$ cat config.mk
export PLATFORM = asap7
export DESIGN_NAME = uart_tx
export DESIGN_NICKNAME = d
export VERILOG_FILES = /design/src/rtl/uart_tx.sv
export SDC_FILE = /design/constraint.sdc
export NUM_CORES = 1
export LEC_CHECK = 0
export BUFFER_PORTS_ARGS = -buffer_cell BUFx2_ASAP7_75t_R
export CORE_MARGIN = 1
export CORE_UTILIZATION = 40
export CORNER = BC
export DETAILED_ROUTE_END_ITERATION = 12
export MAX_ROUTING_LAYER = M5
export SLEW_MARGIN = 25
export SYNTH_ARGS = -nofsm -noshare
export SYNTH_HDL_FRONTEND = slang
export SYNTH_SLANG_ARGS = --single-unit
$ cat constraint.sdc
# times in ps, capacitances in fF
create_clock -name i_clk -period 250 [get_ports i_clk]
set_input_delay 12.5 -clock i_clk [delete_from_list [all_inputs] [get_ports i_clk]]
set_output_delay 12.5 -clock i_clk [all_outputs]
set_load 1 [all_outputs]
$ cat src/rtl/uart_tx.sv
// uart_tx: UART frame serialiser (start, DBIT data LSB first, optional parity under UART_TX_PARITY_EN, stop)
module uart_tx #(
  parameter int DBIT = 8,
  parameter int OVERSAMPLE = 16,
  parameter int STOP_TICKS = 16
`ifdef UART_TX_PARITY_EN
  , parameter bit PARITY_ODD = 1'b0
`endif
) (
  input  logic            i_clk,
  input  logic            i_reset,
  input  logic            i_tick,
  input  logic            i_tx_start,
  input  logic [DBIT-1:0] i_data,
  output logic            o_tx,
  output logic            o_tx_done,
  output logic            o_tx_busy
);
  localparam logic [2:0] IDLE = 3'd0, START = 3'd1, DATA = 3'd2, STOP = 3'd4;
`ifdef UART_TX_PARITY_EN
  localparam logic [2:0] PARITY = 3'd3;
`endif
  localparam logic [5:0] S_BIT = 6'(OVERSAMPLE - 1);
  localparam logic [5:0] S_STOP = 6'(STOP_TICKS - 1);
  localparam logic [2:0] N_LAST = 3'(DBIT - 1);
  logic [2:0] state;
  logic [5:0] s;
  logic [2:0] n;
  logic [DBIT-1:0] b;
`ifdef UART_TX_PARITY_EN
  logic p;
`endif
  assign o_tx_busy = state != IDLE;
  // Frame FSM: ticks advance bit timing, the line is registered and moves on the terminating tick
  always_ff @(posedge i_clk) begin
    if (i_reset) begin
      state <= IDLE;
      s <= '0;
      n <= '0;
      b <= '0;
      o_tx <= 1'b1;
      o_tx_done <= 1'b0;
`ifdef UART_TX_PARITY_EN
      p <= 1'b0;
`endif
    end else begin
      o_tx_done <= 1'b0;
      case (state)
        IDLE: begin
          o_tx <= 1'b1;
          if (i_tx_start) begin
            b <= i_data;
            s <= '0;
            state <= START;
            o_tx <= 1'b0;
`ifdef UART_TX_PARITY_EN
            p <= (^i_data) ^ PARITY_ODD;
`endif
          end
        end
        START: if (i_tick) begin
          if (s == S_BIT) begin
            s <= '0;
            n <= '0;
            state <= DATA;
            o_tx <= b[0];
          end else s <= s + 6'd1;
        end
        DATA: if (i_tick) begin
          if (s == S_BIT) begin
            s <= '0;
            b <= b >> 1;
            if (n == N_LAST) begin
`ifdef UART_TX_PARITY_EN
              state <= PARITY;
              o_tx <= p;
`else
              state <= STOP;
              o_tx <= 1'b1;
`endif
            end else begin
              n <= n + 3'd1;
              o_tx <= b[1];
            end
          end else s <= s + 6'd1;
        end
`ifdef UART_TX_PARITY_EN
        PARITY: if (i_tick) begin
          if (s == S_BIT) begin
            s <= '0;
            state <= STOP;
            o_tx <= 1'b1;
          end else s <= s + 6'd1;
        end
`endif
        STOP: begin
          o_tx <= 1'b1;
          if (i_tick) begin
            if (s == S_STOP) begin
              s <= '0;
              state <= IDLE;
              o_tx_done <= 1'b1;
            end else s <= s + 6'd1;
          end
        end
        default: begin
          state <= IDLE;
          o_tx <= 1'b1;
        end
      endcase
    end
  end
endmodule
==> results.md <==
- Post-detail-place hpwl: 274 µm
- Clk Latency, worst-skew pair: 37 ps
- CP Cell Sequence: XOR2x2, AND3x1, NOR2x1, OAI22x1
- WP data required: 274 ps
- Max-Cap Viols: 0
- Clk sinks: 22
- Root Driver: BUFx2
- H-tree levels: 1
- Vias/cell: 6.86
- CP arrival: 232 ps
- #FFs+latches synth: 22
- Worst Setup Start Kind: flop
- Die height: 9.04 µm
- Largest net degree at the start of global routing: 19
- Placed instance count: 217
- # setup viols final: 0
- Row count: 25
- Most frequent cells in the layout: INVx1 (22), DFFHQNx1 (22), BUFx2 (20)
- CTS tree: done
- Worst-Margin Slew: 80.7 ps
- Synth warn: 1
- Pre-CTS setup slack: 47.2 ps
- Critical-path maximum fanout: 13
- Routed Antenna Nets: 0
- DR vias: 1537
- Final #Nets: 187
- Max Fclk: 4810 MHz
- Worst rel slew slack: 74.8%
- Total wire length: 367 µm
- Iter 0 DRT Violations: 33
- Slew Limit Fails: 0
- Tmin final: 208 ps
- RSZ-0062 raised after global routing: false
- FFs w/ async S/R, synth: 0%
- Max VDD drop: 2.10 mV
- Global-route wire length before repair: 601 µm
- Resized Gates After CTS: 0
- Final Hold Vio Count: 0
- Post-Synthesis Cells: 160
- Distinct cell type count after synthesis: 28
- Lkg Pwr: 0.0129 µW
- GRT Util Overall: 7.48%
- Layout Area Growth over Synthesis: 11.9%
- Slowest CP cell: DFFHQNx1
- Setup Buffers After CTS: 0
- WL/cell: 1.64 µm
- Total CTS buffers: 3
- Share of cells above drive strength 1: 33.9%
- Max clock buf depth: 2
- N_diodes: 0
- Die area: 81.6 µm²
- PortBufs: 14
- Post-route insts no fill: 224
- Io pins: 15
- CTS Hold Bufs: 3
- Worst-path clk slew: 32 ps
- GR Overflow Total: 0
- Mean Syn Cell Area: 0.124 µm²
- Pre-Repair DR Iteration Count: 4
- Status: finished clean
- Worst Reg-to-Reg Cells: 4
- Min-Delay Path Class: input port to flop
- Final worst setup slack: 42.0 ps
- PD cells: 11400 mW/mm²
- Final setup TNS: 0 ps
- Core ar.: 47.0 µm²
- Syn nets: 172
- Peak per-stage delay on the critical path: 73 ps
- Mapped cell area: 19.8 µm²
- DR DRC count: 0
- Worst Hold Depth: 3
- Final worst path period share: 83.2%
- Die W: 9.04 µm
- Gp weighted congestion: 0.513
- Initial Util: 42.1%
- Crit Path Class: flop to flop
- Register area share after synthesis: 32.4%
- Number of global-route vias before repair: 1348
- CP Capture Type: flop
- Main synth FF type: DFFHQNx1
- Worst Clk Skew: 4.01 ps
[final cells by class]
type                    count  area (µm²)
flip-flops and latches     22        6.42
clock buffers               3       0.219
well taps                  50        1.46
repair buffers             20        1.50
multi-input cells         106        11.5
fillers                   252        24.9
inverters                  22       0.962
clock inverters             1      0.0729
[logic make-up (layout without fill, tap and decap cells)]
| kind of cell | count (synthesis) | after routing | synth area share (%) |
|---|---|---|---|
| xor+xnor | 1 | 1 | 0.810 |
| flops | 22 | 22 | 32.4 |
| compound gates | 47 | 47 | 28.9 |
| simple gates | 58 | 58 | 28.5 |
| buf+inv | 32 | 46 | 9.43 |
[per-layer routing]
metal | routed length (µm) | vias to the layer above | GRT usage, %
M7 | 0 | - | -
M6 | 0 | 0 | -
M5 | 11 | 0 | 1.74
M4 | 24 | 15 | 1.61
M3 | 173 | 76 | 11.0
M2 | 157 | 835 | 13.6
M1 | - | 611 | -
[report_power, final]
| group | internal (µW) | switching, µW |
|---|---|---|
| sequential | 138 | 4.24 |
| clock | 18.8 | 44.8 |
| combinational | 23.2 | 22.7 |
| total | 180 | 71.7 |
[per-stage QoR]
step / hold WS (ps) / cell area [µm²] / power, µW / utilization, %
global route: 11.1 / 22.1 / 257 / 47.1
floorplan: 18.5 / 19.8 / 184 / -
global placement: 30.4 / 21.6 / 192 / 46.0
finish: 9.80 / 22.1 / 252 / 47.1
detailed placement: 30.4 / 21.6 / 192 / 46.0
CTS: 9.53 / 22.1 / 253 / 47.1
[cell usage after synthesis, types with 2 or more instances]
| cell | instances | area [µm²] |
|---|---|---|
| OA211x2 | 9 | 1.05 |
| BUFx2 | 6 | 0.437 |
| AND4x1 | 9 | 0.919 |
| AND2x2 | 4 | 0.350 |
| INVx1 | 22 | 0.962 |
| NAND2x1 | 7 | 0.612 |
| OR3x1 | 4 | 0.350 |
| OR2x2 | 8 | 0.700 |
| AND5x1 | 3 | 0.350 |
| BUFx6f | 2 | 0.292 |
| AO21x1 | 4 | 0.350 |
| AND3x1 | 5 | 0.437 |
| AO221x1 | 8 | 1.17 |
| NAND3x1 | 3 | 0.481 |
| DFFHQNx1 | 22 | 6.42 |
| OAI22x1 | 3 | 0.437 |
| OAI21x1 | 4 | 0.467 |
| OR4x1 | 7 | 0.714 |
| NOR2x1 | 7 | 0.612 |
| BUFx3 | 2 | 0.175 |
| OA21x2 | 12 | 1.22 |
| AOI21x1 | 3 | 0.350 |
[worst max-delay path: cells and delay by family (launching register included)]
family	cells	cell delay [ps]
xor+xnor	1	38
flops	1	73
compound gates	1	16
simple gates	2	65
[path summary, 6_finish.rpt]
kind / to / from / slack (ps)
min reg2reg: s[3]$_SDFFE_PP0P_ / s[3]$_SDFFE_PP0P_ / 41
max reg2reg: s[4]$_SDFFE_PP0P_ / state[0]$_SDFFE_PP0P_ / 42
min: s[0]$_SDFFE_PP0P_ / i_reset / 10
max: s[4]$_SDFFE_PP0P_ / state[0]$_SDFFE_PP0P_ / 42
[sequential cells by signal, summed over array words and instances, names as in the netlist]
register	flops
o_tx_done	1
o_tx	1
b	8
state	3
s	6
n	3
No activity file was read; power rests on OpenSTA's default activity.
